<file path="config.mk">
export PLATFORM = ihp-sg13g2
export DESIGN_NAME = rotate_sdram_arbiter_flat
export DESIGN_NICKNAME = d
export VERILOG_FILES = /design/src/rtl/rotate_sdram_arbiter_if.sv /design/src/rtl/rotate_sdram_arbiter.sv /design/src/flat_wrapper.sv
export SDC_FILE = /design/constraint.sdc
export NUM_CORES = 1
export LEC_CHECK = 0
export ABC_AREA = 1
export BUFFER_PORTS_ARGS = -buffer_cell sg13g2_buf_1
export CORE_ASPECT_RATIO = 1.5
export CORE_MARGIN = 20
export CORE_UTILIZATION = 50
export DETAILED_ROUTE_END_ITERATION = 16
export GPL_TIMING_DRIVEN = 0
export PLACE_DENSITY = 0.95
export SKIP_LAST_GASP = 1
export SYNTH_ARGS = -nofsm -noshare
export SYNTH_HDL_FRONTEND = slang
export SYNTH_SLANG_ARGS = --single-unit
</file>
<file path="constraint.sdc">
create_clock -name clk_sys -period 1.5 [get_ports clk_sys]
set_input_delay 0.075 -clock clk_sys [delete_from_list [all_inputs] [get_ports clk_sys]]
set_output_delay 0.075 -clock clk_sys [all_outputs]
set_load 0.01 [all_outputs]
</file>
<file path="src/rtl/rotate_sdram_arbiter_if.sv">
// Scandoubler vidin/vidout ports and SDRAM video port as seen by rotate_sdram_arbiter.
// The master modport is the arbiter; slave is the requester/controller side.
interface rotate_sdram_arbiter_if;
  logic        enable;
  logic        vidin_req;
  logic        vidin_frame;
  logic [9:0]  vidin_row;
  logic [9:0]  vidin_col;
  logic [15:0] vidin_d;
  logic        vidin_ack;
  logic        vidout_req;
  logic        vidout_frame;
  logic [9:0]  vidout_row;
  logic [9:0]  vidout_col;
  logic [15:0] vidout_d;
  logic        vidout_ack;
  logic        mem_req;
  logic        mem_we;
  logic        mem_frame;
  logic [9:0]  mem_row;
  logic [9:0]  mem_col;
  logic [15:0] mem_wdata;
  logic        mem_accept;
  logic        mem_wstrobe;
  logic [15:0] mem_rdata;
  logic        mem_rvalid;
  logic        busy;
  logic        timeout_err;

  modport master (
    input  enable,
    input  vidin_req, vidin_frame, vidin_row, vidin_col, vidin_d,
    output vidin_ack,
    input  vidout_req, vidout_frame, vidout_row, vidout_col,
    output vidout_d, vidout_ack,
    output mem_req, mem_we, mem_frame, mem_row, mem_col, mem_wdata,
    input  mem_accept, mem_wstrobe, mem_rdata, mem_rvalid,
    output busy, timeout_err
  );

  modport slave (
    output enable,
    output vidin_req, vidin_frame, vidin_row, vidin_col, vidin_d,
    input  vidin_ack,
    output vidout_req, vidout_frame, vidout_row, vidout_col,
    input  vidout_d, vidout_ack,
    input  mem_req, mem_we, mem_frame, mem_row, mem_col, mem_wdata,
    output mem_accept, mem_wstrobe, mem_rdata, mem_rvalid,
    input  busy, timeout_err
  );
endinterface

</file>
<file path="src/rtl/rotate_sdram_arbiter.sv">
// Shares one SDRAM burst port between the scandoubler write stream and its read fetch,
// with write priority, a read anti-starvation limit and a per-burst watchdog.
module rotate_sdram_arbiter #(
  parameter int unsigned WR_LEN     = 16,
  parameter int unsigned RD_LEN     = 8,
  parameter int unsigned MAX_WR_RUN = 4,
  parameter int unsigned TIMEOUT    = 255
) (
  input  logic                          clk_sys,
  input  logic                          reset,
  rotate_sdram_arbiter_if.master        bus
);

  localparam int unsigned MAXLEN = (WR_LEN > RD_LEN) ? WR_LEN : RD_LEN;
  localparam int unsigned CNTW   = $clog2(MAXLEN) + 1;
  localparam int unsigned RUNW   = $clog2(MAX_WR_RUN + 1);
  localparam int unsigned WDW    = $clog2(TIMEOUT + 1);
  localparam logic [9:0]  COL_MASK = ~10'(WR_LEN - 1);

  typedef enum logic [2:0] {
    S_IDLE,
    S_WR_REQ,
    S_WR_DATA,
    S_RD_REQ,
    S_RD_DATA
  } state_t;

  state_t            state_q, state_d;
  logic [CNTW-1:0]   word_q, word_d;
  logic [RUNW-1:0]   run_q, run_d;
  logic [WDW-1:0]    wd_q, wd_d;
  logic              grant_wr, grant_rd, wd_expired;

  logic              mem_req_q, mem_we_q, mem_frame_q, busy_q, timeout_err_q;
  logic [9:0]        mem_row_q, mem_col_q;

  always_comb begin
    state_d    = state_q;
    word_d     = word_q;
    run_d      = run_q;
    wd_d       = wd_q;
    grant_wr   = 1'b0;
    grant_rd   = 1'b0;
    wd_expired = (state_q != S_IDLE) && (wd_q == WDW'(TIMEOUT - 1));

    case (state_q)
      S_IDLE: begin
        word_d = '0;
        if (bus.enable && bus.vidin_req &&
            !(bus.vidout_req && (run_q == RUNW'(MAX_WR_RUN)))) begin
          grant_wr = 1'b1;
          state_d  = S_WR_REQ;
        end else if (bus.enable && bus.vidout_req) begin
          grant_rd = 1'b1;
          state_d  = S_RD_REQ;
        end
        // A write run only counts against a read that is actually waiting.
        if (!bus.vidout_req || grant_rd) begin
          run_d = '0;
        end else if (grant_wr) begin
          run_d = run_q + 1'b1;
        end
      end
      S_WR_REQ: begin
        if (bus.mem_accept) state_d = S_WR_DATA;
      end
      S_WR_DATA: begin
        if (bus.mem_wstrobe) begin
          if (word_q == CNTW'(WR_LEN - 1)) begin
            state_d = S_IDLE;
            word_d  = '0;
          end else begin
            word_d = word_q + 1'b1;
          end
        end
      end
      S_RD_REQ: begin
        if (bus.mem_accept) state_d = S_RD_DATA;
      end
      S_RD_DATA: begin
        if (bus.mem_rvalid) begin
          if (word_q == CNTW'(RD_LEN - 1)) begin
            state_d = S_IDLE;
            word_d  = '0;
          end else begin
            word_d = word_q + 1'b1;
          end
        end
      end
      default: begin
        state_d = S_IDLE;
        word_d  = '0;
      end
    endcase

    wd_d = (state_q == S_IDLE) ? '0 : wd_q + 1'b1;
    if (wd_expired) begin
      state_d = S_IDLE;
      word_d  = '0;
    end
    if (state_d == S_IDLE) wd_d = '0;
  end

  always_ff @(posedge clk_sys or posedge reset) begin
    if (reset) begin
      state_q       <= S_IDLE;
      word_q        <= '0;
      run_q         <= '0;
      wd_q          <= '0;
      mem_req_q     <= 1'b0;
      mem_we_q      <= 1'b0;
      mem_frame_q   <= 1'b0;
      mem_row_q     <= '0;
      mem_col_q     <= '0;
      busy_q        <= 1'b0;
      timeout_err_q <= 1'b0;
    end else begin
      state_q       <= state_d;
      word_q        <= word_d;
      run_q         <= run_d;
      wd_q          <= wd_d;
      mem_req_q     <= (state_d == S_WR_REQ) || (state_d == S_RD_REQ);
      busy_q        <= (state_d != S_IDLE);
      timeout_err_q <= timeout_err_q | wd_expired;
      if (grant_wr) begin
        mem_we_q    <= 1'b1;
        mem_frame_q <= bus.vidin_frame;
        mem_row_q   <= bus.vidin_row;
        mem_col_q   <= bus.vidin_col & COL_MASK;
      end else if (grant_rd) begin
        mem_we_q    <= 1'b0;
        mem_frame_q <= bus.vidout_frame;
        mem_row_q   <= bus.vidout_row;
        mem_col_q   <= bus.vidout_col;
      end
    end
  end

  // Data paths are combinational but gated by state so stray strobes never leak through.
  assign bus.mem_wdata   = (state_q == S_WR_DATA) ? bus.vidin_d : '0;
  assign bus.vidin_ack   = (state_q == S_WR_DATA) & bus.mem_wstrobe;
  assign bus.vidout_d    = (state_q == S_RD_DATA) ? bus.mem_rdata : '0;
  assign bus.vidout_ack  = (state_q == S_RD_DATA) & bus.mem_rvalid & bus.vidout_req;

  assign bus.mem_req     = mem_req_q;
  assign bus.mem_we      = mem_we_q;
  assign bus.mem_frame   = mem_frame_q;
  assign bus.mem_row     = mem_row_q;
  assign bus.mem_col     = mem_col_q;
  assign bus.busy        = busy_q;
  assign bus.timeout_err = timeout_err_q;

endmodule

</file>
<file path="src/flat_wrapper.sv">
// flat-port wrapper written by rule: the top's interface ports become plain ports
module rotate_sdram_arbiter_flat 
#(
  parameter int unsigned WR_LEN     = 16,
  parameter int unsigned RD_LEN     = 8,
  parameter int unsigned MAX_WR_RUN = 4,
  parameter int unsigned TIMEOUT    = 255
)
  (clk_sys, reset, bus_enable, bus_vidin_req, bus_vidin_frame, bus_vidin_row, bus_vidin_col, bus_vidin_d, bus_vidin_ack, bus_vidout_req, bus_vidout_frame, bus_vidout_row, bus_vidout_col, bus_vidout_d, bus_vidout_ack, bus_mem_req, bus_mem_we, bus_mem_frame, bus_mem_row, bus_mem_col, bus_mem_wdata, bus_mem_accept, bus_mem_wstrobe, bus_mem_rdata, bus_mem_rvalid, bus_busy, bus_timeout_err);
  rotate_sdram_arbiter_if bus_i ();
  input  logic clk_sys;
  input  logic reset;
  input wire logic [$bits(bus_i.enable)-1:0] bus_enable;
  input wire logic [$bits(bus_i.vidin_req)-1:0] bus_vidin_req;
  input wire logic [$bits(bus_i.vidin_frame)-1:0] bus_vidin_frame;
  input wire logic [$bits(bus_i.vidin_row)-1:0] bus_vidin_row;
  input wire logic [$bits(bus_i.vidin_col)-1:0] bus_vidin_col;
  input wire logic [$bits(bus_i.vidin_d)-1:0] bus_vidin_d;
  output wire logic [$bits(bus_i.vidin_ack)-1:0] bus_vidin_ack;
  input wire logic [$bits(bus_i.vidout_req)-1:0] bus_vidout_req;
  input wire logic [$bits(bus_i.vidout_frame)-1:0] bus_vidout_frame;
  input wire logic [$bits(bus_i.vidout_row)-1:0] bus_vidout_row;
  input wire logic [$bits(bus_i.vidout_col)-1:0] bus_vidout_col;
  output wire logic [$bits(bus_i.vidout_d)-1:0] bus_vidout_d;
  output wire logic [$bits(bus_i.vidout_ack)-1:0] bus_vidout_ack;
  output wire logic [$bits(bus_i.mem_req)-1:0] bus_mem_req;
  output wire logic [$bits(bus_i.mem_we)-1:0] bus_mem_we;
  output wire logic [$bits(bus_i.mem_frame)-1:0] bus_mem_frame;
  output wire logic [$bits(bus_i.mem_row)-1:0] bus_mem_row;
  output wire logic [$bits(bus_i.mem_col)-1:0] bus_mem_col;
  output wire logic [$bits(bus_i.mem_wdata)-1:0] bus_mem_wdata;
  input wire logic [$bits(bus_i.mem_accept)-1:0] bus_mem_accept;
  input wire logic [$bits(bus_i.mem_wstrobe)-1:0] bus_mem_wstrobe;
  input wire logic [$bits(bus_i.mem_rdata)-1:0] bus_mem_rdata;
  input wire logic [$bits(bus_i.mem_rvalid)-1:0] bus_mem_rvalid;
  output wire logic [$bits(bus_i.busy)-1:0] bus_busy;
  output wire logic [$bits(bus_i.timeout_err)-1:0] bus_timeout_err;
  assign bus_i.enable = bus_enable;
  assign bus_i.vidin_req = bus_vidin_req;
  assign bus_i.vidin_frame = bus_vidin_frame;
  assign bus_i.vidin_row = bus_vidin_row;
  assign bus_i.vidin_col = bus_vidin_col;
  assign bus_i.vidin_d = bus_vidin_d;
  assign bus_vidin_ack = bus_i.vidin_ack;
  assign bus_i.vidout_req = bus_vidout_req;
  assign bus_i.vidout_frame = bus_vidout_frame;
  assign bus_i.vidout_row = bus_vidout_row;
  assign bus_i.vidout_col = bus_vidout_col;
  assign bus_vidout_d = bus_i.vidout_d;
  assign bus_vidout_ack = bus_i.vidout_ack;
  assign bus_mem_req = bus_i.mem_req;
  assign bus_mem_we = bus_i.mem_we;
  assign bus_mem_frame = bus_i.mem_frame;
  assign bus_mem_row = bus_i.mem_row;
  assign bus_mem_col = bus_i.mem_col;
  assign bus_mem_wdata = bus_i.mem_wdata;
  assign bus_i.mem_accept = bus_mem_accept;
  assign bus_i.mem_wstrobe = bus_mem_wstrobe;
  assign bus_i.mem_rdata = bus_mem_rdata;
  assign bus_i.mem_rvalid = bus_mem_rvalid;
  assign bus_busy = bus_i.busy;
  assign bus_timeout_err = bus_i.timeout_err;
  rotate_sdram_arbiter #(.WR_LEN(WR_LEN), .RD_LEN(RD_LEN), .MAX_WR_RUN(MAX_WR_RUN), .TIMEOUT(TIMEOUT)) u_core (.clk_sys(clk_sys), .reset(reset), .bus(bus_i));
endmodule
</file>
<file path="ihp-sg13g2_excerpts/config.mk">
# Some lines of ihp-sg13g2/config.mk
# A value set with ?= is a default, which the design's own settings replace.
export DONT_USE_CELLS += \
sg13g2_lgcp_1 \
sg13g2_sighold \
sg13g2_slgcp_1 \
sg13g2_dfrbp_2
export IO_PLACER_V ?= Metal2
export IO_PLACER_H ?= Metal3
export CORE_MARGIN ?= 17.5
export PLACE_DENSITY ?= 0.65
export MIN_ROUTING_LAYER    ?= Metal2
export MAX_ROUTING_LAYER    ?= Metal5
</file>
<file path="ihp-sg13g2_excerpts/tech.lef">
# Some lines of ihp-sg13g2/lef/sg13g2_tech.lef
LAYER Metal2
  TYPE ROUTING ;
  DIRECTION VERTICAL ;
  PITCH 0.48 ;
  WIDTH 0.20 ;
END Metal2
LAYER Metal3
  TYPE ROUTING ;
  DIRECTION HORIZONTAL ;
  PITCH 0.42 ;
  WIDTH 0.20 ;
END Metal3
LAYER Metal4
  TYPE ROUTING ;
  DIRECTION VERTICAL ;
  PITCH 0.48 ;
  WIDTH 0.20 ;
END Metal4
LAYER Metal5
  TYPE ROUTING ;
  DIRECTION HORIZONTAL ;
  PITCH 0.42 ;
  WIDTH 0.20 ;
END Metal5
# Some lines of ihp-sg13g2/lef/sg13g2_stdcell.lef
SITE CoreSite
  CLASS CORE ;
  SIZE 0.48 BY 3.78 ;
END CoreSite
</file>
<file path="ihp-sg13g2_excerpts/setRC.tcl">
# Some lines of ihp-sg13g2/setRC.tcl
# Resistance in kohm and capacitance in pF, per um of wire. Final timing uses extracted values instead.
set_layer_rc -layer Metal2 -resistance 2.53519E-03 -capacitance 1.69121E-04
set_layer_rc -layer Metal3 -resistance 1.54329E-03 -capacitance 1.82832E-04
set_layer_rc -layer Metal4 -resistance 6.31424E-04 -capacitance 1.66454E-04
set_layer_rc -layer Metal5 -resistance 6.84051E-04 -capacitance 8.57431E-05
set_wire_rc -signal -resistance 2.07259E-03 -capacitance 1.73072E-04
set_wire_rc -clock -resistance 2.48603E-03 -capacitance 1.44812E-04
</file>
<file path="ihp-sg13g2_excerpts/cells.lib">
/* Parts of the Liberty data used for synthesis and timing (excerpt, values as in the source). It
   holds, for a selection of cell families, the type with the most instances after synthesis (run
   1). It also covers part of the worst setup path after synthesis (run 1). Some of that path's arcs
   have their delay table, in full. Other cells, attributes and tables are omitted. */
/* ihp-sg13g2/lib/sg13g2_stdcell_typ_1p20V_25C.lib */
library (sg13g2_stdcell_typ_1p20V_25C) {
  delay_model : table_lookup;
  capacitive_load_unit (1,pf);
  leakage_power_unit : "1pW";
  time_unit : "1ns";
  voltage_unit : "1V";
  input_threshold_pct_fall : 50;
  input_threshold_pct_rise : 50;
  nom_temperature : 25;
  nom_voltage : 1.2;
  output_threshold_pct_fall : 50;
  output_threshold_pct_rise : 50;
  slew_lower_threshold_pct_fall : 20;
  slew_lower_threshold_pct_rise : 20;
  slew_upper_threshold_pct_fall : 80;
  slew_upper_threshold_pct_rise : 80;
  operating_conditions (sg13g2_stdcell_typ_1p20V_25C) {
    process : 1;
    temperature : 25;
    voltage : 1.2;
  }
  lu_table_template (TIMING_DELAY_7x7ds1) {
    variable_1 : input_net_transition;
    variable_2 : total_output_net_capacitance;
  }
  cell (sg13g2_buf_4) {
    area : 14.5152;
    pin (X) {
      direction : "output";
      function : "A";
      timing () {
        related_pin : "A";
        timing_sense : positive_unate;
        timing_type : combinational;
        cell_fall (TIMING_DELAY_7x7ds1) {
          index_1 ("0.0186, 0.0966, 0.174, 0.3294, 0.6408, 1.263, 2.5074");
          index_2 ("0.001, 0.0936, 0.156, 0.2592, 0.432, 0.72, 1.2");
          values ( \
            "0.0624446, 0.126646, 0.162059, 0.219971, 0.3164, 0.47678, 0.744084", \
            "0.0998451, 0.165055, 0.200625, 0.258456, 0.354944, 0.515315, 0.782426", \
            "0.124525, 0.191821, 0.227359, 0.285247, 0.381483, 0.541902, 0.809068", \
            "0.159644, 0.231784, 0.267445, 0.325087, 0.421314, 0.581694, 0.848629", \
            "0.206049, 0.287523, 0.324136, 0.381138, 0.476863, 0.636349, 0.903047", \
            "0.260422, 0.356317, 0.393672, 0.451581, 0.546171, 0.704788, 0.970741", \
            "0.316414, 0.433542, 0.476436, 0.536923, 0.632485, 0.792146, 1.05667" \
          );
        }
      }
    }
    pin (A) {
      direction : "input";
      capacitance : 0.00370215;
    }
  }
  cell (sg13g2_dfrbpq_1) {
    area : 48.9888;
    cell_leakage_power : 510.516;
    pin (Q) {
      direction : "output";
      function : "IQ";
    }
    pin (CLK) {
      direction : "input";
      capacitance : 0.00276968;
    }
    pin (D) {
      direction : "input";
      capacitance : 0.00141962;
    }
    pin (RESET_B) {
      direction : "input";
      capacitance : 0.00508666;
    }
    ff (IQ,IQN) {
      clear : "RESET_B'";
      clocked_on : "CLK";
      next_state : "D";
    }
  }
  cell (sg13g2_inv_1) {
    area : 5.4432;
    cell_leakage_power : 63.0032;
    pin (Y) {
      direction : "output";
      function : "!(A)";
    }
    pin (A) {
      direction : "input";
      capacitance : 0.00286745;
    }
  }
  cell (sg13g2_nand2_1) {
    area : 7.2576;
    cell_leakage_power : 81.2456;
    pin (Y) {
      direction : "output";
      function : "!(A*B)";
    }
    pin (A) {
      direction : "input";
      capacitance : 0.00288593;
    }
    pin (B) {
      direction : "input";
      capacitance : 0.00297812;
    }
  }
  cell (sg13g2_nor2b_1) {
    area : 9.072;
    cell_leakage_power : 130.258;
    pin (Y) {
      direction : "output";
      function : "!(A+!B_N)";
    }
    pin (A) {
      direction : "input";
      capacitance : 0.00292348;
    }
    pin (B_N) {
      direction : "input";
      capacitance : 0.00226593;
    }
  }
  cell (sg13g2_nor3_2) {
    area : 16.3296;
    pin (Y) {
      direction : "output";
      function : "!(A+B+C)";
      timing () {
        related_pin : "B";
        timing_sense : negative_unate;
        timing_type : combinational;
        cell_rise (TIMING_DELAY_7x7ds1) {
          index_1 ("0.0186, 0.0966, 0.174, 0.3294, 0.6408, 1.263, 2.5074");
          index_2 ("0.001, 0.0468, 0.078, 0.1296, 0.216, 0.36, 0.6");
          values ( \
            "0.0646975, 0.269395, 0.406645, 0.633352, 1.01275, 1.64505, 2.69874", \
            "0.0892436, 0.298488, 0.43628, 0.663492, 1.04352, 1.67575, 2.72967", \
            "0.103805, 0.324675, 0.46273, 0.689967, 1.07028, 1.70316, 2.75697", \
            "0.121817, 0.374676, 0.516109, 0.744561, 1.12484, 1.75806, 2.81241", \
            "0.144463, 0.459076, 0.61494, 0.853322, 1.23753, 1.87139, 2.92623", \
            "0.178861, 0.584793, 0.771326, 1.04058, 1.44919, 2.09473, 3.1501", \
            "0.233236, 0.762208, 1.00207, 1.33103, 1.8054, 2.50736, 3.5984" \
          );
        }
      }
    }
    pin (A) {
      direction : "input";
      capacitance : 0.00575969;
    }
    pin (B) {
      direction : "input";
      capacitance : 0.0057518;
    }
    pin (C) {
      direction : "input";
      capacitance : 0.00557185;
    }
  }
}
</file>
* Word level (Yosys, flattened, before mapping)
Cells that the tools add are included.
Storage, ports and cells: register bits 44, logic and storage cells 86, input port bits 82, output and inout port bits 59
Operators by class: reduce and logical (&&, ||, !) cells 18, add/sub/neg operators 3, mux-type cells 37, bitwise gates (word level) 4, equality and inequality tests 13
Operators by type and width (count):
- $mux W10 | 4
- $mux W3 | 11
- $mux W16 | 2
- $mux W5 | 5
- $mux W8 | 2
- $pmux W3 S5 | 1
- $pmux W5 S3 | 1
- $mux W1 | 11
- $eq A3 B2 Y1 const B | 3
- $add A8 B1 Y8 const B | 1
- $eq A8 B8 Y1 const B | 1
- $eq A3 B1 Y1 const B | 2
- $eq A3 B3 Y1 const B | 2
- $logic_not A3 Y1 | 2
- $ne A3 B2 Y1 const B | 2
- $reduce_bool A3 Y1 | 2
- $add A5 B1 Y5 const B | 1
- $eq A5 B3 Y1 const B | 1
- $eq A5 B4 Y1 const B | 1
- $logic_and A1 B1 Y1 | 5
- $reduce_bool A2 Y1 | 2
- $add A3 B1 Y3 const B | 1
- $and A1 B1 Y1 | 3
- $reduce_and A3 Y1 | 1
- other kinds (6) | 8

* Logic depth before layout (Yosys ltp)
Gate-level depths: netlist (run 1).
depth after elaboration 9, depth in mapped cells 10

* Least setup slack after synthesis (run 1)
No wires, ideal clock.
path type register to register, start point register u_core.bus.mem_req (netlist name), end point register u_core.wd_q[0], required time 1.377 ns, stages on the path, launching flop included 9, buffers on the path 1, arrival time 0.886 ns, clock period less this slack 1.008 ns, path slack 0.492 ns, path through dfrbpq_1 -> nor3_2 -> nand3_1 -> buf_4 -> nand3_1 -> nand2_2 -> nand2_1 -> nor2_2 -> nor2b_1
RTL lines:
- end signal: assignment | line rotate_sdram_arbiter.sv:121 | wd_q <= wd_d;
- end: declaration | line rotate_sdram_arbiter.sv:31 | logic [WDW-1:0] wd_q, wd_d;

* Use of the excerpt's cells after synthesis (run 1)
Cells by type:
- nand2_1 | count 67, area 486.3 um2
- dfrbpq_1 | count 43, area 2106.5 um2
- nor2b_1 | count 41, area 372.0 um2
- inv_1 | count 28, area 152.4 um2
- buf_4 | count 3, area 43.5 um2
- nor3_2 | count 2, area 32.7 um2
- other types (21) | count 119, area 1106.7 um2
- all cells | count 303, area 4300.1 um2

* Worst setup path after synthesis (run 1), arc by arc
No wires, ideal clock.
Start of the path: path type register to register, clock arrival at the launching flip-flop 0.0000 ns
Arcs:
- dfrbpq_1 | arc CLK -> Q, edges rise -> fall, input transition 0.0000 ns, fanout 5, load 0.0272 pF, cell delay 0.2087 ns, output arrival 0.2087 ns
- nor3_2 | arc B -> Y, edges fall -> rise, input transition 0.0902 ns, fanout 8, load 0.0240 pF, cell delay 0.1920 ns, output arrival 0.4007 ns
- nand3_1 | arc B -> Y, edges rise -> fall, input transition 0.1880 ns, fanout 1, load 0.0036 pF, cell delay 0.1168 ns, output arrival 0.5175 ns
- buf_4 | arc A -> X, edges fall -> fall, input transition 0.0750 ns, fanout 10, load 0.0306 pF, cell delay 0.1102 ns, output arrival 0.6277 ns
- nand3_1 | arc A -> Y, edges fall -> rise, input transition 0.0394 ns, fanout 1, load 0.0057 pF, cell delay 0.0464 ns, output arrival 0.6740 ns
- nand2_2 | arc A -> Y, edges rise -> fall, input transition 0.0460 ns, fanout 2, load 0.0057 pF, cell delay 0.0461 ns, output arrival 0.7201 ns
- nand2_1 | arc A -> Y, edges fall -> rise, input transition 0.0350 ns, fanout 1, load 0.0058 pF, cell delay 0.0417 ns, output arrival 0.7618 ns
- nor2_2 | arc B -> Y, edges rise -> fall, input transition 0.0425 ns, fanout 9, load 0.0336 pF, cell delay 0.0721 ns, output arrival 0.8339 ns
- nor2b_1 | arc A -> Y, edges fall -> rise, input transition 0.0669 ns, fanout 1, load 0.0014 pF, cell delay 0.0521 ns, output arrival 0.8860 ns
End of the path: arrival time 0.8860 ns, required time 1.3775 ns, path slack 0.4915 ns

==> impl_results.md, run 1 <==
* R2R Setup Slk at 0.13 ns
* Initial antenna violation count at 0
* Share of layout cells above drive strength 1 at 8.02%
* Reg clk slew, reported paths at about 0.040 ns
* Maximum clock rate at 725 MHz
* WL Metal3 at 5120 um
* Worst Skew at between 0.004 and 0.005 ns
* DR vias/cell at 5.20
* Fin. max-slew vios at 0
* Clock root buffer: buf_4
* Skew-Pair Late Insertion Delay at roughly 0.22 ns
* Pwr/cell area at 765 nW/um^2
* Slowest-stage cell, CP: dfrbpq_1
* Combinational share of power at 35.9%
* Initial Util at 52.1%
* Most frequent cells in the layout: buf_1, nand2_1, dfrbpq_1
* Vias at 2467
* Status: complete, no violations
* Worst slew pin tran at 0.236 ns
* Portion of total power attributed to the clock network at 11.1%
* Die ar. at 17800 sq um
* Post-route ant nets at 0
* Internal at 2.97 mW
* Critical Path Sink Type: primary output
* Worst min-delay path class: in2reg
* Design area at between 5000 and 6000 sq um
* DP Area at 5430 sq um
* Ant diodes at 0
* Clock buffer depth at 2
* Most common cell after layout, fill and taps aside: buf_1
* CTS tree: done
* Sw Pwr at ~1.3 mW
* Ys Warns at 1
* Crit Reg-Reg Startpoint: u_core.run_q[0]$_DFFE_PP0P_
* Hold endpoint: u_core.bus.mem_row[5]$_DFFE_PP0P_
* Post-DP HPWL at 9770 um
* Total GRT Usage at 8.84%
* Synthesized Nets at 385
* Core area at 8260 sq um
* Maximum fanout along the worst path at 8
* Tapcell count at 0
* Reg-to-reg endpoint: u_core.bus.mem_col[3]$_DFFE_PP0P_
* Ports at approximately 140
* Die X at ~120 um
* Final hold vios at 0
* Flop pwr share at 53.0%
* Final WL at 11100 um
* CP required at 1.42 ns
* DRT Metal2 WL at 5760 um
* Die height at 154 um
* Synthesized instance count at 303
* RSZ-0062 raised after global routing: no
* Kind of critical path: reg2out
* Post-Syn Area per Cell at 14.2 sq um
* Crit path launch type: register
* Pins over their fanout limit at 0
* CP delay by family, top: buffers and inverters
* CP Depth at 8
* Sequential fraction of the synthesis area at 49.0%
* Largest stage delay, worst path at roughly 0.22 ns
* Largest net degree at the start of global routing at 9
* Port-buffer cells at 136
* Max_cap viols at 0
* Metal4 wire length at 251 um
* Number of global-route vias before repair at 2496
* Worst vdd ir at 0.00823 V
* Fin util at 67.9%
* Clock Sinks at between 40 and 50
* Nets@finish at around 550
* Unique masters post-synth at 27
* CP most frequent cell: buf_1
* H-tree levels at 3
* Sw Share at between 30 and 40%
* Overflow after GRT at 0
* Relative slew slack at just over 90%
* Hold-fix buffers at CTS at 0
* Worst hold path depth at 3
* Routed length per instance at 23.5 um
* Core Rows at 29
* First-pass GRT wire length at 17200 um
* P_leak at 197 nW
* CP arrival at 1.31 ns
* Final setup viols at 0
* Worst Path Buf+Inv at 6
* Residual DRC count at 0
* Top FF cell, synth: dfrbpq_1
* Period utilization at 92.0%
* 1st-pass router iterations at 4
* Fin crit period at around 1.4 ns
* Critical-path cell list: inv_1 > nand3_1 > buf_1 > buf_2 > buf_1 > buf_1 > nor2b_1 > buf_1
* Placer Congestion at 0.661
* Num CTS Buffers at 9
* Area grow syn2layout at 30.5%
* Synthesized area at 4300 sq um
* Register-to-Register Path Depth at 11
* DR iter-0 viols at 90
* Synth Register Bits at 43
* Fill count at 405
* Hold path start: bus_vidout_row[5]
* WHS at 0.0285 ns
==> metal layers <==
| layer | GRT usage, % | vias up | part of all wire (%) |
|---|---|---|---|
| Metal5 | 0 | - | 0 |
| Metal3 | 13.5 | 46 | 46 |
| Metal4 | 0.270 | 0 | 2.3 |
| Metal2 | 22.8 | 1089 | 52 |
| Metal1 | - | 1332 | - |
==> through the flow <==
stage               power, mW  setup slack, ns  cells  setup TNS [ns]
floorplan                3.19            0.467    303               0
global placement         3.68            0.154    439               0
detailed placement       3.81           -0.182    458           -1.36
CTS                      4.29           0.0242    473               0
global route             4.55          0.00868    474               0
finish                   4.30            0.120    474               0
==> power groups by stage <==
stage	Sequential [mW]	Clock, mW	Combinational, mW
floorplan	2.33	0	0.858
global placement	2.28	0	1.40
detailed placement	2.29	0	1.52
CTS	2.27	0.482	1.54
global route	2.31	0.534	1.71
finish	2.28	0.476	1.54
==> how the worst max path moves through the flow <==
stage	from	end	slack, ns
2_1_floorplan	reset	u_core.bus.busy$_DFF_PP0_	0.47
3_3_place_gp	reset	u_core.bus.mem_row[8]$_DFFE_PP0P_	0.15
3_5_place_dp	u_core.state_q[1]$_DFF_PP0_	u_core.bus.mem_row[7]$_DFFE_PP0P_	-0.18
4_1_cts	u_core.state_q[1]$_DFF_PP0_	u_core.bus.mem_col[7]$_DFFE_PP0P_	0.02
5_1_grt	u_core.run_q[0]$_DFFE_PP0P_	u_core.bus.mem_col[5]$_DFFE_PP0P_	0.009
6_report	u_core.bus.mem_req$_DFF_PP0_	bus_mem_wdata[14]	0.12
==> area by class of cell <==
cell class / instances / area [sq um] / share of cell area [%]
clock inverter: 5 / 27.2 / 0.485
clock buffer: 9 / 131 / 2.33
multi-input combinational: 220 / 1910 / 34.1
inverter: 30 / 169 / 3.01
timing repair buffer: 157 / 1150 / 20.5
sequential: 43 / 2110 / 37.6
buffer: 10 / 114 / 2.04
==> worst register-to-register path, delay by kind of cell (launching register included) <==
family	cells	stage delay, ns
AOI/OAI and AO/OA	1	0.06
buffers and inverters	5	0.59
DFF	1	0.22
and+or+nand+nor	5	0.39
==> what timing repair did <==
action	4_1_cts	5_1_grt
setup buffers	1	1
pin swaps	1	1
gates resized for setup	1	7
cloned	0	0
setup endpoints to repair	8	27
==> kinds of logic (layout without fill, tap and decap cells) <==
family	after synthesis	in the layout	synth area share [%]
AOI/OAI and AO/OA	20	20	4.35
xor gates and xnor gates	4	4	1.35
buffers and inverters	40	211	6.54
DFF	43	43	49.0
and+or+nand+nor	196	196	38.8
==> sequential cells by signal, indices dropped and copies added (netlist names) <==
register and flops:
u_core.state_q 2, u_core.bus.mem_row 10, u_core.bus.mem_we 1, u_core.wd_q 8, u_core.bus.busy 1, u_core.bus.timeout_err 1, u_core.bus.mem_col 10, u_core.bus.mem_req 1
u_core.bus.mem_frame 1, u_core.word_q 5, u_core.run_q 3
==> synthesized netlist by cell type (3+ instances only) <==
library cell	n	area [sq um]
a21oi_1	9	81.6
buf_1	4	29.0
buf_4	3	43.5
dfrbpq_1	43	2110
inv_1	28	152
nand2_1	67	486
nand2_2	4	43.5
nand3_1	41	372
nor2_1	21	152
nor2_2	4	43.5
nor2b_1	41	372
nor2b_2	3	38.1
nor3_1	7	63.5
o21ai_1	9	81.6
Note: power is estimated with default switching activity, not from simulation.
==> inputs of run 2 (changes only) <==
- CELL_PAD_IN_SITES_DETAIL_PLACEMENT: not set -> 2
- CELL_PAD_IN_SITES_GLOBAL_PLACEMENT: not set -> 2
- CORE_UTILIZATION: 50 -> 29
==> run 2 against run 1 <==
  * Register-to-register slack got worse by 0.08 ns
  * Maximum frequency decreased by 5.0%
  * Via count rose by 2.6%
  * Total power rose by 9.8%
  * Worst setup slack worse by 0.073 ns
  * Die area grew 48%
  * Hold slack better by 0.046 ns
  * Core utilization decreased by 28 points
  * Critical path depth up 1
  * Cell count rose by 1.1%
  * Sequential cell count did not move
  * Largest power group unchanged
==> impl_results.md, run 2 (synthesis results as in run 1) <==
* Status: complete, no violations
* Total GRT Usage at 7.36%
* Worst hold path depth at 3
* Ant diodes at 0
* Initial Util at 30.3%
* Gr busiest metal: Metal2
* Die ar. at 26400 sq um
* Sw Pwr at 1.50 mW
* Most common cell after layout, fill and taps aside: buf_1
* Maximum fanout along the worst path at 8
* Critical-path cell list: inv_1 > nand3_1 > nor2_2 > buf_2 > buf_2 > buf_2 > buf_2 > nand3_1 > nand3_1
* DP Area at ~5400 sq um
* Final WL at 14300 um
* Flop pwr share at 48.6%
* Die height at roughly 190 um
* Final setup viols at 0
* Cell Count Post-Placement at 458
* 1st-pass router iterations at 4
* Tapcell count at 0
* Pins over their fanout limit at 0
* Max_cap viols at 0
* Clock root buffer: buf_8
* Clock Sinks at 43
* GR Layer Usage Metal3 at 11.3%
* Metal2 GRT Util at 19.0%
* Maximum clock rate at between 600 and 700 MHz
* Post-route ant nets at 0
* Num CTS Buffers at 9
* Die X at 139 um
* Post-DP HPWL at between 10000 and 15000 um
* CTS tree: done
* P_leak at approximately 540 nW
* CP required at 1.55 ns
* Vias at 2530
* Hold endpoint: u_core.bus.mem_col[0]$_DFFE_PP0P_
* DR iter-0 viols at 86
* Final hold vios at 0
* Share of layout cells above drive strength 1 at 8.56%
* Fin crit period at 1.45 ns
* Pwr/cell area at 821 nW/um^2
* RSZ-0062 raised after global routing: yes
* Core area at 14200 sq um
* Area of the multi-input gates at 1920 sq um
* Reg clk slew, reported paths at 0.03 ns
* Portion of total power attributed to the clock network at 16.1%
* Slowest-stage cell, CP: dfrbpq_1
* CP arrival at 1.50 ns
* Initial antenna violation count at 0
* Fin. max-slew vios at 0
* Hold path start: bus_vidout_col[0]
* DR vias/cell at between 5 and 6
* R2R Setup Slk at 0.05 ns
* Worst Skew at approximately 0.0032 ns
* WHS at 0.0748 ns
* Reg-to-reg endpoint: u_core.bus.mem_col[7]$_DFFE_PP0P_
* Port-buffer cells at approximately 140
* Most frequent cells in the layout: buf_1, nand2_1, dfrbpq_1
* Worst vdd ir at 0.00484 V
* Total Power at 4.71 mW
* H-tree levels at 3
* Placer Congestion at 0.640
* First-pass GRT wire length at 21200 um
* Sw Share at 31.8%
* Nets@finish at 558
* Overflow after GRT at 0
* Kind of critical path: reg2reg
* Routed length per instance at about 30 um
* Period utilization at 96.9%
* Largest stage delay, worst path at 0.24 ns
* Number of global-route vias before repair at between 2000 and 3000
* Internal at 3.21 mW
* Ports at 141
* Hold-fix buffers at CTS at 0
* Register-to-Register Path Depth at 9
* Area grow syn2layout at 33.5%
* Design area at 5740 sq um
* Clock buffer depth at 2
* Fin worst setup slack at 0.0465 ns
* Skew-Pair Late Insertion Delay at 0.17 ns
* Non-Filler Instances at 479
* Critical Path Start: u_core.state_q[1]$_DFF_PP0_
* CP most frequent cell: buf_2
* Critical Path Sink Type: register
* Fill count at around 1000
* Setup WS pre-CTS at -0.257 ns
* Combinational share of power at approximately a third
* Relative slew slack at between 90% and 100%
* Largest net degree at the start of global routing at 9
* FF+latch area at 2110 sq um
* Crit Reg-Reg Startpoint: u_core.state_q[1]$_DFF_PP0_
* Residual DRC count at 0
* Core Rows at 38
* GR Layer Usage Metal4 at 0%
* Crit path launch type: register
* Worst slew pin tran at 0.249 ns
* Worst min-delay path class: in2reg
run 2: changes by cell type in the layout (fill, tap and decap cells not counted):
cell      before  now
nor3_1         7    6
dfrbpq_1      42   43
nor3_2         2    3
buf_4         12    3
buf_1        155  157
dfrbpq_2       1    0
buf_2          8   11
buf_8          1   10
run 2: power by group through the flow:
stage               registers [mW]  clock network (mW)  logic [mW]
floorplan                     2.33                   0       0.858
global placement              2.29                   0        1.45
detailed placement            2.30                   0        1.60
CTS                           2.29               0.769        1.62
global route                  2.33               0.813        1.85
finish                        2.29               0.761        1.66
run 2: worst max path at each step:
| stage | end | slack [ns] | cells past startpoint |
|---|---|---|---|
| 2_1_floorplan | u_core.bus.busy$_DFF_PP0_ | 0.47 | 1 |
| 3_3_place_gp | u_core.bus.mem_row[4]$_DFFE_PP0P_ | 0.08 | 2 |
| 3_5_place_dp | u_core.bus.mem_col[4]$_DFFE_PP0P_ | -0.26 | 10 |
| 4_1_cts | u_core.bus.mem_col[7]$_DFFE_PP0P_ | 0.002 | 9 |
| 5_1_grt | u_core.bus.mem_col[7]$_DFFE_PP0P_ | -0.07 | 9 |
| 6_report | u_core.bus.mem_col[7]$_DFFE_PP0P_ | 0.05 | 9 |
run 2: layout make-up:
cell class,instances,share of cell area (%)
Multi-Input combinational cell,220,33.4
Buffer,10,1.99
Inverter,30,2.94
Timing Repair Buffer,162,20.8
Sequential cell,43,36.7
Clock inverter,5,0.474
Clock buffer,9,3.70
run 2: routing by layer:
metal / wire length [um] / vias to the layer above
Metal4: 99 / 0
Metal2: 7890 / 1166
Metal5: 0 / -
Metal1: - / 1350
Metal3: 6280 / 14
run 2: stage by stage:
| stage | TNS [ns] | utilization, % |
|---|---|---|
| final | 0 | 40.4 |
| after global routing | -0.237 | 40.4 |
| after CTS | 0 | 40.0 |
| after detailed placement | -2.22 | 38.2 |
| after global placement | 0 | 37.2 |
| after floorplan | 0 | - |
run 2: critical path: cells and delay by family, from the launching register on:
kind / cells / cell delay (ns)
DFF: 1 / 0.24
buffers and inverters: 5 / 0.58
and+or+nand+nor: 4 / 0.49
run 2: repair_timing:
| action | 4_1_cts | 5_1_grt |
|---|---|---|
| setup buffers | 1 | 6 |
| endpoints found under the setup margin | 22 | 34 |
| endpoints found under the hold margin | 0 | 0 |
| gates resized for setup | 3 | 8 |
| pin swaps | 1 | 3 |
==> inputs of run 3 (changes only) <==
- REMOVE_ABC_BUFFERS: not set -> 1
==> run 3 against run 2 <==
  * Total power down 1.5%
  * Die area unchanged
  * Highest routed layer unchanged
  * Global-route usage about the same
  * Sequential cell count unchanged
  * Non-clock buffer count down 7
  * Via count up 0.67%
  * Cell area down 1.4%
  * Worst setup slack better by 0.047 ns
==> impl_results.md, run 3 (synthesis results as in run 1) <==
* DR iter-0 viols at 114
* Most common cell after layout, fill and taps aside: buf_1
* Crit Reg-Reg Startpoint: u_core.bus.mem_req$_DFF_PP0_
* Worst min-delay path class: in2reg
* Slowest-stage cell, CP: dfrbpq_1
* CP required at 1.53 ns
* Die height at approximately 190 um
* Worst slew pin tran at around 0.27 ns
* Nets@finish at 551
* Post-DP HPWL at between 10000 and 15000 um
* RSZ-0062 raised after global routing: no
* Hold endpoint: u_core.bus.mem_col[3]$_DFFE_PP0P_
* Ant diodes at 0
* Residual DRC count at 0
* Relative slew slack at between 80% and 90%
* Post-route ant nets at 0
* Num CTS Buffers at 9
* Total GRT Usage at 7.40%
* Die X at 139 um
* Core area at between 10000 and 15000 sq um
* Fin worst setup slack at a little over 0.09 ns
* CP delay by family, top: buffers and inverters
* Reg clk slew, reported paths at 0.03 ns
* Initial antenna violation count at 0
* Worst vdd ir at 0.0123 V
* Overflow after GRT at 0
* Fin crit period at 1.41 ns
* Worst Skew at 0.00233 ns
* Area grow syn2layout at 31.6%
* Share of layout cells above drive strength 1 at 6.78%
* Skew-Pair Late Insertion Delay at ~0.17 ns
* Period utilization at 93.8%
* Placer Congestion at 0.601
* Worst Path Buf+Inv at 5
* Routed length per instance at between 30 and 40 um
* Pins over their fanout limit at 0
* Largest stage delay, worst path at 0.22 ns
* Total Power at 4.64 mW
* Vias at 2547
* Most frequent cells in the layout: buf_1, nand2_1, dfrbpq_1
* Tapcell count at 0
* Die ar. at 26400 sq um
* Setup WS pre-CTS at -0.312 ns
* WHS at just over 0.07 ns
* Port-buffer cells at 136
* H-tree levels at 3
* P_leak at 544 nW
* Worst hold path depth at 3
* Max_cap viols at 0
* 1st-pass router iterations at 4
* DR vias/cell at around 5.4
* Reg-to-reg endpoint: u_core.bus.mem_row[5]$_DFFE_PP0P_
* First-pass GRT wire length at 21200 um
* Clock buffer depth at 2
* Largest net degree at the start of global routing at 9
* CP most frequent cell: buf_4
* Initial Util at 30.3%
* Final WL at ~14000 um
* Register-to-Register Path Depth at 9
* Clock root buffer: buf_8
* Final setup viols at 0
* Status: complete, no violations
* Fin. max-slew vios at 0
* Critical Path Sink Type: register
* Pwr/cell area at 821 nW/um^2
* Critical-path cell list: nor3_2 > nand3_1 > buf_4 > buf_2 > inv_2 > buf_1 > buf_4 > a21oi_1 > a22oi_1
* Number of global-route vias before repair at 2743
* Hold-fix buffers at CTS at 0
* R2R Setup Slk at 0.09 ns
* Maximum clock rate at 711 MHz
* CTS tree: done
* Crit path launch type: register
* CP arrival at 1.44 ns
* Final hold vios at 0
* Kind of critical path: reg2reg
* Hold path start: bus_vidout_col[3]
* Maximum fanout along the worst path at 8
* Core Rows at 38
* Ports at 141
* Setup_tns at 0 ns
* Clock Sinks at 43
## run 3: cell types whose count changed in the layout (fill, tap and decap cells not counted)
| cell | before | now |
|---|---|---|
| inv_1 | 32 | 33 |
| nor3_2 | 3 | 2 |
| inv_2 | 3 | 2 |
| buf_4 | 3 | 4 |
| buf_2 | 11 | 4 |
| buf_8 | 10 | 9 |
| nor3_1 | 6 | 7 |
## run 3: worst max path at each step
stage | slack (ns) | endpoint | start | cells after the start
global placement | -0.51 | u_core.bus.mem_row[5]$_DFFE_PP0P_ | u_core.bus.mem_req$_DFF_PP0_ | 5
finish | 0.09 | u_core.bus.mem_row[5]$_DFFE_PP0P_ | u_core.bus.mem_req$_DFF_PP0_ | 9
floorplan | 0.10 | u_core.bus.mem_row[5]$_DFFE_PP0P_ | u_core.bus.mem_req$_DFF_PP0_ | 5
detailed placement | -0.31 | u_core.bus.mem_row[6]$_DFFE_PP0P_ | u_core.bus.mem_req$_DFF_PP0_ | 12
CTS | 0.007 | u_core.bus.mem_row[5]$_DFFE_PP0P_ | u_core.bus.mem_req$_DFF_PP0_ | 9
global route | 0.01 | u_core.word_q[4]$_DFFE_PP0P_ | u_core.state_q[2]$_DFF_PP0_ | 10
## run 3: what timing repair did
action                                  CTS  global route
gates resized for setup                   6             6
setup buffers                             3             1
pin swaps                                 3             1
endpoints found under the setup margin   30            34
## run 3: cell type report
class                           count  area, sq um
Fill cell                        1026         8540
Inverter                           30          167
Clock buffer                        9          212
Sequential cell                    43         2110
Clock inverter                      5         27.2
Multi-Input combinational cell    220         1910
Timing Repair Buffer              165         1230
## run 3: where the power goes
group / switching (mW) / internal (mW)
clock: 0.317 / 0.451
combinational: 0.988 / 0.598
sequential: 0.162 / 2.13
total: 1.47 / 3.18
## run 3: stage by stage
stage / cells / util, % / area (sq um)
after global placement: 429 / 36.4 / 5170
after global routing: 472 / 39.8 / 5660
final: 472 / 39.8 / 5660
after floorplan: 293 / - / 4190
after CTS: 471 / 39.6 / 5630
after detailed placement: 455 / 37.7 / 5360
## run 3: layer usage
| metal | wire length, um | track usage [%] | up-vias |
|---|---|---|---|
| Metal4 | 182 | 0.140 | 0 |
| Metal2 | 8440 | 20.7 | 1190 |
| Metal3 | 5610 | 10.0 | 29 |
| Metal1 | - | - | 1328 |
| Metal5 | 0 | 0 | - |
## run 3: worst min-delay path: cells and delay by family
kind / cells / cell delay (ns)
buffers and inverters: 2 / 0.08
AO/OA/AOI/OAI: 1 / 0.05
